### config.mk
export PLATFORM = ihp-sg13g2
export DESIGN_NAME = pheap_arbiter
export DESIGN_NICKNAME = d
export VERILOG_FILES = /design/src/rtl/pheap_arbiter.sv
export SDC_FILE = /design/constraint.sdc
export NUM_CORES = 1
export LEC_CHECK = 0
export ABC_AREA = 1
export BUFFER_PORTS_ARGS = -buffer_cell sg13g2_buf_1
export CORE_ASPECT_RATIO = 0.5
export CORE_MARGIN = 20
export CORE_UTILIZATION = 25
export CTS_CLUSTER_SIZE = 6
export DETAILED_ROUTE_END_ITERATION = 10
export PLACE_DENSITY = 0.54
export SYNTH_ARGS = -nofsm -noshare
export SYNTH_HDL_FRONTEND = slang
export SYNTH_SLANG_ARGS = --single-unit
export TNS_END_PERCENT = 20
### constraint.sdc
create_clock -name clk -period 3.7 [get_ports clk]
set_input_delay 0.185 -clock clk [delete_from_list [all_inputs] [get_ports clk]]
set_output_delay 0.185 -clock clk [all_outputs]
set_load 0.03 [all_outputs]
### src/rtl/pheap_arbiter.sv
// ---------------------------------------------------------------------------
// pheap_arbiter
//
// Shares one pheap priority queue among NUM_REQ simulation cores. Enqueue and
// dequeue requests are arbitrated round-robin. At most one heap command is
// issued every two cycles (an IDLE/GAP pair). A dequeue returns the current
// heap minimum to the granted core.
//
// Configuration macro:
//   PHEAP_ARB_DEQ_PRIO_EN  when defined, any eligible dequeue beats every
//                          eligible enqueue. Round-robin runs within the
//                          winning op class, and the pointer is shared.
//                          When undefined, one round-robin covers all
//                          eligible cores regardless of op.
//
// Ports:
//   clk, rst        clock, synchronous active-high reset
//   req_enq/deq     per-core level requests, held until gnt
//   req_data        core i event in [i*WIDTH +: WIDTH]
//   gnt             one-hot grant pulse (1 cycle)
//   rsp_vld/id/data dequeue response; rsp_data holds until the next dequeue
//   heap_enq/deq    command pulses to pheap
//   heap_inp_data   event to pheap
//   heap_out_data   current pheap minimum
//   heap_full/empty/ready  pheap status
// ---------------------------------------------------------------------------
// state | meaning
// IDLE  | sample requests, grant one eligible core and issue its heap command
// GAP   | all pulses low; heap settles and the granted core drops its request
// ---------------------------------------------------------------------------
module pheap_arbiter #(
   parameter int NUM_REQ = 4,
   parameter int ID_W    = 2,
   parameter int WIDTH   = 32,
   parameter int DEPTH   = 6
) (
   input  logic                       clk,
   input  logic                       rst,
   input  logic [NUM_REQ-1:0]         req_enq,
   input  logic [NUM_REQ-1:0]         req_deq,
   input  logic [NUM_REQ*WIDTH-1:0]   req_data,
   output logic [NUM_REQ-1:0]         gnt,
   output logic                       rsp_vld,
   output logic [ID_W-1:0]            rsp_id,
   output logic [WIDTH-1:0]           rsp_data,
   output logic                       heap_enq,
   output logic                       heap_deq,
   output logic [WIDTH-1:0]           heap_inp_data,
   input  logic [WIDTH-1:0]           heap_out_data,
   input  logic                       heap_full,
   input  logic                       heap_empty,
   input  logic                       heap_ready
);

   if (NUM_REQ < 2 || NUM_REQ > 16 || ID_W < $clog2(NUM_REQ) || DEPTH < 1) begin : g_bad_params
      $error("pheap_arbiter: illegal parameter combination");
   end

   localparam logic       IDLE = 1'b0;
   localparam logic       GAP  = 1'b1;

   localparam logic [ID_W:0]   NUM_REQ_W = (ID_W+1)'(NUM_REQ);
   localparam logic [ID_W-1:0] LAST_ID   = ID_W'(NUM_REQ - 1);

   logic                   state;
   logic [ID_W-1:0]        ptr;

   logic                   enq_ok;
   logic                   deq_ok;
   logic [NUM_REQ-1:0]     enq_elig;
   logic [NUM_REQ-1:0]     deq_elig;
   logic [NUM_REQ-1:0]     cand;
   logic [2*NUM_REQ-1:0]   cand_x2;
   logic [NUM_REQ-1:0]     rot;
   logic                   found;
   logic [ID_W-1:0]        ofs;
   logic [ID_W:0]          sum;
   logic [ID_W-1:0]        win;
   logic [ID_W-1:0]        next_ptr;
   logic                   win_is_enq;
   logic [WIDTH-1:0]       win_data;

   // A core asking for both ops only competes with its enqueue; its dequeue
   // is masked even when the enqueue itself is blocked by a full heap.
   assign enq_ok   = !heap_full && heap_ready;
   assign deq_ok   = !heap_empty;
   assign enq_elig = req_enq & {NUM_REQ{enq_ok}};
   assign deq_elig = req_deq & ~req_enq & {NUM_REQ{deq_ok}};

`ifdef PHEAP_ARB_DEQ_PRIO_EN
   assign cand = (|deq_elig) ? deq_elig : enq_elig;
`else
   assign cand = enq_elig | deq_elig;
`endif

   // Rotate the candidate vector so the pointer position lands on bit 0;
   // the lowest set bit of the rotated vector is the round-robin winner.
   assign cand_x2 = {cand, cand};
   assign rot     = NUM_REQ'(cand_x2 >> ptr);

   always_comb begin
      found = 1'b0;
      ofs   = '0;
      for (int k = NUM_REQ - 1; k >= 0; k--) begin
         if (rot[k]) begin
            found = 1'b1;
            ofs   = ID_W'(k);
         end
      end
   end

   assign sum      = {1'b0, ptr} + {1'b0, ofs};
   assign win      = (sum >= NUM_REQ_W) ? ID_W'(sum - NUM_REQ_W) : ID_W'(sum);
   assign next_ptr = (win == LAST_ID) ? '0 : win + 1'b1;

   always_comb begin
      win_is_enq = 1'b0;
      win_data   = '0;
      for (int k = 0; k < NUM_REQ; k++) begin
         if (win == ID_W'(k)) begin
            win_is_enq = enq_elig[k];
            win_data   = req_data[k*WIDTH +: WIDTH];
         end
      end
   end

   always_ff @(posedge clk) begin
      if (rst) begin
         state         <= IDLE;
         ptr           <= '0;
         gnt           <= '0;
         rsp_vld       <= 1'b0;
         rsp_id        <= '0;
         rsp_data      <= '0;
         heap_enq      <= 1'b0;
         heap_deq      <= 1'b0;
         heap_inp_data <= '0;
      end else begin
         gnt      <= '0;
         rsp_vld  <= 1'b0;
         heap_enq <= 1'b0;
         heap_deq <= 1'b0;
         case (state)
            IDLE: begin
               if (found) begin
                  gnt           <= NUM_REQ'(1) << win;
                  heap_enq      <= win_is_enq;
                  heap_deq      <= !win_is_enq;
                  heap_inp_data <= win_data;
                  ptr           <= next_ptr;
                  state         <= GAP;
                  if (!win_is_enq) begin
                     rsp_vld  <= 1'b1;
                     rsp_id   <= win;
                     rsp_data <= heap_out_data;
                  end
               end
            end
            GAP:     state <= IDLE;
            default: state <= IDLE;
         endcase
      end
   end

endmodule

* After elaboration in Yosys (flattened, before gate mapping)
Index checks and enable logic that the tools add are counted.
Widths: inputs -> output; s select.
** Word-level totals
- Register bits after elaboration :: 76
- Bits of input ports :: 173
- Output and inout port bits :: 73
** Cells by class
- $add $sub $neg :: 3
- $lt $le $gt $ge :: 1
- Equal/unequal tests :: 3
- Shifts and indexed selects :: 2
- Mux-type cells :: 21
- Bitwise operators :: 8
- Reductions and logical operators :: 8
** Operators by type and width (count)
- $mux 32 :: 4
- $and 4x4->4 :: 3
- $mux 2 :: 6
- $mux 1 :: 10
- $shr 8x2->4 :: 1
- $eq 2x2->1 const B :: 2
- $not 4->4 :: 1
- $or 4x4->4 :: 1
- $shl 1x2->4 const A :: 1
- $add 2x2->3 :: 1
- $ge 3x3->1 const B :: 1
- $logic_not 1->1 :: 3
- $not 1->1 :: 3
- $reduce_and 3->1 :: 1
- $reduce_or 3->1 :: 1
- $add 2x1->2 const B :: 1
- $eq 2x1->1 const B :: 1
- $logic_not 2->1 :: 1
- $pmux 1 s2 :: 1
- $reduce_and 2->1 :: 1
- $sub 2x1->2 const B :: 1
- $logic_and 1x1->1 :: 1

* Depth between registers and ports, before layout
Gate-level depths: netlist (run 1).
- Depth after elaboration :: 19
- Depth in mapped cells :: 22
- Gate-level depth less buffers :: 19

* Worst setup path after synthesis (run 1)
Ideal clock, no wire load.
- Path kind :: input -> register
- Start point :: input port heap_full
- End point :: register rsp_data[3]
- Arrival :: 1.537 ns
- Required time :: 3.579 ns
- Path slack :: 2.042 ns
- Stages on the path :: 20
- Path buffers :: 3
- Cell sequence :: inv_4 nand3_1 nand3_1 nand3_1 nand2_2 inv_1 nand2_2 nand3_1 nand2_2 nor2_1 buf_4 nand2b_2 nand2_2 nor2_2 buf_8 nand3_1 inv_4 buf_8 nor2_1 nor2_1
** Between the ends
- Word-level cells in the longest chain between the ends :: 19
- Elaborated cells on any way between the ends :: 27
** RTL lines
- start, declared :: RTL line 50 : input logic heap_full,
- $logic_not 1->1 (*) :: RTL line 85 : assign enq_ok = !heap_full && heap_ready;
- $logic_and 1x1->1 (*) :: RTL line 85
- $and 4x4->4 (*) :: RTL line 87 : assign enq_elig = req_enq & {NUM_REQ{enq_ok}};
- $or 4x4->4 :: RTL line 93 : assign cand = enq_elig | deq_elig;
- $shr 8x2->4 :: RTL line 99 : assign rot = NUM_REQ'(cand_x2 >> ptr);
- $mux 2 (4 in series) :: RTL line 105 : if (rot[k]) begin
- $add 2x2->3 :: RTL line 112 : assign sum = {1'b0, ptr} + {1'b0, ofs};
- $ge 3x3->1 or $sub 2x1->2 (tied branches) :: RTL line 113 : assign win = (sum >= NUM_REQ_W) ? ID_W'(sum - NUM_REQ_W) : ID_W'(sum);
- $mux 2 :: RTL line 113
- $logic_not 2->1 :: RTL line 120 : if (win == ID_W'(k)) begin
- $mux 1 (4 in series) :: RTL line 120
- $not 1->1 (no line)
- $reduce_and 3->1 (no line) (*)
- end signal, assigned :: RTL line 155 : rsp_data <= heap_out_data;
- end, declared :: RTL line 45 : output logic [WIDTH-1:0] rsp_data,
Mark *: on every way between the ends. The rest lies on a longest branch, timed or not.
A chain may end at the register's enable or synchronous reset.

* Worst setup path after layout (run 1)
- Start point :: register ptr[1]
- End point :: register heap_inp_data[0]
** Between the ends
- Word-level cells in the longest chain between the ends :: 13
- Elaborated cells on any way between the ends :: 22
** RTL lines
- start, declared :: RTL line 66 : logic [ID_W-1:0] ptr;
- start signal, assigned :: RTL line 150 : ptr <= next_ptr;
- $shr 8x2->4 :: RTL line 99
- $mux 2 (4 in series) :: RTL line 105
- $add 2x2->3 :: RTL line 112
- $ge 3x3->1 or $sub 2x1->2 (tied branches) :: RTL line 113
- $mux 2 :: RTL line 113
- $logic_not 2->1 :: RTL line 120
- $mux 32 (4 in series) :: RTL line 120
- end signal, assigned :: RTL line 149 : heap_inp_data <= win_data;
- end, declared :: RTL line 48 : output logic [WIDTH-1:0] heap_inp_data,
Several ways; a longest one is shown, not always the timed one.

==> results of run 1 <==
-- worst paths after layout --
path / startpoint / end / slack, ns / cells after the start
max reg2reg: ptr[1] / heap_inp_data[0] / 1.45 / 14
max: ptr[1] / heap_inp_data[0] / 1.45 / 14
min: rst / rsp_vld / 0.08 / 2
min reg2reg: rsp_data[14] / rsp_data[14] / 0.30 / 2
-- flip-flops by register name, indices dropped and copies added, names as in the netlist --
| name | count |
|---|---|
| heap_inp_data | 32 |
| rsp_data | 32 |
| gnt | 4 |
| ptr | 2 |
| rsp_id | 2 |
| heap_enq | 1 |
| rsp_vld | 1 |
| state | 1 |
-- per-stage QoR --
step	instance area, µm²	hold WS (ns)	total power, mW	util, %	setup slack, ns
4_1_cts	10900	0.0660	4.76	36.1	1.40
6_report	10900	0.0802	4.70	36.1	1.45
3_5_place_dp	10100	0.296	3.80	33.5	1.37
5_1_grt	10900	0.0814	5.06	36.1	1.17
3_3_place_gp	10100	0.297	3.80	33.5	1.41
2_1_floorplan	8360	0.241	3.16	-	2.04
-- cells by family after synthesis --
group                  after synthesis  share of synthesized area [%]
AND/OR/NAND/NOR                    243                           26.3
AO/OA/AOI/OAI                      132                           17.6
buffers and inverters               95                           9.05
flip-flops                          75                           47.0
other                                1                         0.0928
-- critical path: stages (launching register included) --
cell	delay (ns)
dfrbpq_1	0.26
inv_1	0.17
nand3_1	0.08
nand2_1	0.09
nor2_2	0.11
nand2_1	0.08
nand2_1	0.05
nand2_2	0.09
nand2_1	0.07
nand2_2	0.10
nor2_1	0.28
buf_1	0.27
buf_1	0.24
a221oi_1	0.13
a21oi_1	0.10
-- routing by layer --
| layer | share of wire, % | GRT usage [%] |
|---|---|---|
| Metal2 | 62 | 19.7 |
| Metal3 | 35 | 9.09 |
| Metal5 | 0 | 0 |
| Metal4 | 3.4 | 0.112 |
-- synthesized netlist by cell type, types with 2 or more instances --
| cell | instances |
|---|---|
| nor2_2 | 3 |
| buf_8 | 4 |
| a21oi_1 | 66 |
| inv_1 | 46 |
| a221oi_1 | 33 |
| nand3_1 | 25 |
| inv_4 | 3 |
| buf_2 | 2 |
| nand2_1 | 60 |
| dfrbpq_1 | 75 |
| nor2b_1 | 34 |
| buf_1 | 36 |
| buf_4 | 3 |
| nand3b_1 | 3 |
| nand4_1 | 34 |
| o21ai_1 | 33 |
| nor2_1 | 75 |
| nand2_2 | 6 |
-- cell type report --
type	instances	share of cell area, %
clock buffer	17	6.87
clock inverter	5	0.250
inverter	50	2.66
multi-input combinational	375	31.5
sequential	75	33.7
tie	75	4.99
timing repair buffer	301	20.0
-- power groups by stage --
stage	Clock, mW	Combinational [mW]	Sequential (mW)
floorplan	0	1.27	1.89
global placement	0	2.14	1.66
detailed placement	0	2.14	1.66
CTS	0.959	2.15	1.65
global route	0.991	2.40	1.67
finish	0.935	2.11	1.65
==> reports/qor.yml, run 1 <==
tns_ns: 0
n_tap_cell: 0
instances_no_fill: 898
drive_above_1_share_pct: 3.45
yosysTopAreaCellShare_pct: 47.0
cap_violations: 0
num-fill-cells: 2046
antenna_found_initial: 0
comb_power_share_pct: 45.0
switching_share_pct: 39.5
h-tree-depth: 4
rsz0062_at_grt: "no"
yosysSeqAreaShare_pct: 47.0
globalplace.congestion: 0.512
yosys-top-cells-area: "dfrbpq_1 47%, a21oi_1 7.7%, nor2_1 7.0%"
cts_tree: "built"
synthesis.area_per_instance_um2: 14.3
dr.pass1.iters: 4
drv_fanout: 1
cp_data_arrival_time_ns: 2.42
track_usage_pct: 6.87
grt_start_max_net_pins: 17
ios: 246
status: "finished with violations"
n_antenna_cell: 0
worstPathMaxFanout: 8
wl_um: 25300
ys_ff_latch: 75
synth_area_um2: 7820
path_clk_slew_ns: 0.03
syn_to_final_growth_pct: 39.4
clkLatencyLatePin_ns: 0.29
fin_nets: 1068
seq_area_um2: 3670
worstSetupStartpointType: "flip-flop"
multi_input_area_um2: 3430
postCtsSetupBuffers: 0
failed_checks: "max-fanout violations"
final-setup-viol-count: 0
root_buffer: "buf_8"
layout_common_cells: "301 x buf_1, 75 x nor2_1, 75 x dfrbpq_1, 75 x tiehi, 66 x a21oi_1"
maxClockFrequency_ghz: 0.444
critPathRequiredTime_ns: 3.86
power_density_nw_per_um2: 431
ir_worst_vdd_uv: 6560
ys_warn_count: 1
port_buffers: 245
layout_commonest_cell: "buf_1"
route.detailed.drc: 0
synth_area_leader_cell: "dfrbpq_1"
hold_violations: 0
synthDistinctLibCells: 23
dp_cells: 876
leakage_nw: 1240
first_iter_violations: 201
p_int_mw: 2.84
drt-wirelength-per-cell_um: 28.1
p_clk_share_pct: 19.9
hold_class: "in -> reg"
cts_buffers: 17
cp-end-kind: "flip-flop"
synthCells: 546
cts_resized: 0
grt_pass1_wl_um: 37000
final.setup_skew_ns: 0.00876
critical_path_class: "reg -> reg"
wl_metal3_um: 8870
max-clock-path-buffers: 2
period_minus_slack_ns: 2.25
hpwl_um: 21500
vias: 4697
wl_metal4_um: 853
core_um2: 30200
drv_slew: 0
period_share_pct: 60.9
start_util_pct: 25.9
ys.flop_type: "dfrbpq_1"
postCtsHoldBufs: 0
chipWidth_um: 290
first_global_vias: 4947
power_switching_mw: 1.85
slew_headroom_pct: 87.6
die_y_um: 165
cts.sinks: 75
grt_overflow_total: 0
ant_nets: 0
metal2_length_um: 15500
tightest_slew_ns: 0.312
fp-row-count: 32
seq_power_share_pct: 35.1
vias_per_cell: 5.23
die_area_um2: 47900
No activity file was read; power rests on OpenSTA's default activity.
==> run 2: changes to the inputs <==
==> constraint.sdc (replaced) <==
create_clock -name clk -period 2.3 [get_ports clk]
set_input_delay 0.115 -clock clk [delete_from_list [all_inputs] [get_ports clk]]
set_output_delay 0.115 -clock clk [all_outputs]
set_load 0.03 [all_outputs]
==> run 2 against run 1 <==
  * The flow still finishes with violations (max-fanout violations)
  * Utilization grew 0.23 points
  * Fmax increased by 11%
  * Cell count grew 0.89%
  * Largest power group unchanged
  * Highest routed layer unchanged
==> reports/qor.yml, run 2 (synthesis gave the netlist of run 1 again) <==
power_density_nw_per_um2: 697  # +62%
cts_buffers: 17  # unchanged
hold_class: "in -> reg"
first_global_vias: 5056  # +2.2%
root_buffer: "buf_8"
drv_fanout: 1  # unchanged
track_usage_pct: 7.02  # +0.15 points
min_to: "heap_inp_data[18]"
cp-end-kind: "flip-flop"
worstSetupStartpointType: "flip-flop"
route.detailed.drc: 0  # unchanged
slew_headroom_pct: 89.2  # +1.7 points
status: "finished with violations"
chipWidth_um: 290  # unchanged
grt_pass1_wl_um: 38200  # +3.1%
first_iter_violations: 160  # -20%
reg_top3: "heap_inp_data (32), rsp_data (32), gnt (4)"
power_mw: 7.64  # +63%
globalplace.congestion: 0.508  # -0.76%
drive_above_1_share_pct: 3.64  # +0.19 points
worstPathMaxFanout: 8  # unchanged
r2r_start: "ptr[0]"
n_antenna_cell: 0  # unchanged
die_y_um: 165  # unchanged
tightest_slew_ns: 0.270  # -0.0426 ns
period_minus_slack_ns: 2.04  # -0.216 ns
start_util_pct: 25.9  # unchanged
ir_worst_vdd_uv: 8240  # +26%
tns_ns: 0  # unchanged
layout_commonest_cell: "buf_1"
ant_nets: 0  # unchanged
vias: 4744  # +1.0%
critical_path_class: "reg -> reg"
hold_path_depth: 3  # +1
layout_common_cells: "306 x buf_1, 75 x nor2_1, 75 x dfrbpq_1, 75 x tiehi, 66 x a21oi_1"
die_area_um2: 47900  # unchanged
leakage_nw: 1240  # about the same
syn_to_final_growth_pct: 40.3
min_from: "req_data[82]"
cap_violations: 0  # unchanged
timing.rr.end: "rsp_data[25]"
fp-row-count: 32  # unchanged
grt_start_max_net_pins: 17  # unchanged
vias_per_cell: 5.24  # +0.11%
num-fill-cells: 2037  # -0.44%
finish.utilization_pct: 36.3  # +0.23 points
core_um2: 30200  # unchanged
fin_nets: 1076  # +0.75%
wl_um: 25700  # +1.7%
ff2ff_path_depth: 18  # +4
hpwl_um: 21600  # +0.50%
path_clk_slew_ns: 0.03  # about the same
hold_ws_ns: 0.0311  # -0.0491 ns
cts.sinks: 75  # unchanged
dr.pass1.iters: 4  # unchanged
final-setup-viol-count: 0  # unchanged
max-clock-path-buffers: 2  # unchanged
critPathRequiredTime_ns: 2.47  # -1.39 ns
final.setup_skew_ns: 0.0109  # +0.00213 ns
antenna_found_initial: 0  # unchanged
r2r_slack_ns: 0.26  # -1.18 ns
clkLatencyLatePin_ns: 0.30  # about the same
drt-wirelength-per-cell_um: 28.4  # +0.77%
grt_overflow_total: 0  # unchanged
port_buffers: 245  # unchanged
period_share_pct: 88.5  # +28 points
maxClockFrequency_ghz: 0.491  # +11%
ios: 246  # unchanged
rsz0062_at_grt: "no"
h-tree-depth: 4  # unchanged
failed_checks: "max-fanout violations"
drv_slew: 0  # unchanged
cts_tree: "built"
cp_data_arrival_time_ns: 2.21  # -0.21 ns
hold_violations: 0  # unchanged
n_tap_cell: 0  # unchanged
## run 2: cell count changes in the layout (fill, tap and decap cells not counted), sizes merged
cell | previous run | this run
buf | 318 | 325
dlygate4sd3 | 0 | 1
## run 2: per-layer routing
metal   vias to the layer above  track usage, %  routed length (µm)
Metal1                     2568               -                   -
Metal2                     2104            20.1               16200
Metal3                       72            9.34                9090
Metal4                        0           0.140                 354
Metal5                        -               0                   0
## run 2: power by group
| part | total, mW | internal, mW | switching, mW |
|---|---|---|---|
| clock | 1.52 | 1.05 | 0.476 |
| combinational | 3.47 | 1.08 | 2.39 |
| sequential | 2.65 | 2.49 | 0.164 |
## run 2: cell type report
class	instances	area, µm²	area share (%)
clock buffers	17	749	6.83
clock inverters	5	27.2	0.248
repair buffers	309	2260	20.6
flip-flops and latches	75	3670	33.5
inverters	50	290	2.65
tie cells	75	544	4.96
multi-input cells	375	3430	31.3
## run 2: metrics by stage
stage,area (µm²),worst slack (ns),instances
6_report,11000,0.264,906
5_1_grt,11000,0.00424,906
4_1_cts,11000,0.239,906
3_5_place_dp,10200,0.238,883
3_3_place_gp,10200,0.261,883
2_1_floorplan,8360,0.648,620
## run 2: how the worst max path moves through the flow
stage | start | endpoint | slack (ns) | cells past startpoint
after CTS | ptr[1] | heap_inp_data[19] | 0.24 | 15
after global placement | ptr[1] | heap_inp_data[19] | 0.26 | 15
after floorplan | ptr[0] | rsp_data[3] | 0.65 | 21
final | ptr[0] | rsp_data[25] | 0.26 | 18
after global routing | ptr[0] | heap_inp_data[26] | 0.004 | 17
after detailed placement | ptr[1] | heap_inp_data[19] | 0.24 | 15
## run 2: what timing repair did
item                      in CTS  in global routing
setup buffers                  0                  0
hold endpoints to repair       3                  0
resized for setup              0                  0
hold buffers                   1                  0
## run 2: critical path, stage by stage, from the launching register on
cell and delay, ns:
dfrbpq_1 0.25, inv_4 0.06, nand3_1 0.16, nand2_1 0.08, nand2_1 0.05, nand2_1 0.04, nand2_1 0.10, nand2_1 0.07
nand2_1 0.06, nand2_2 0.06, nand2_1 0.08, nand3_1 0.10, nor2b_1 0.06, nor2_2 0.12, nand3_1 0.22, inv_4 0.09
buf_1 0.18, nor2_1 0.06, nor2_1 0.06
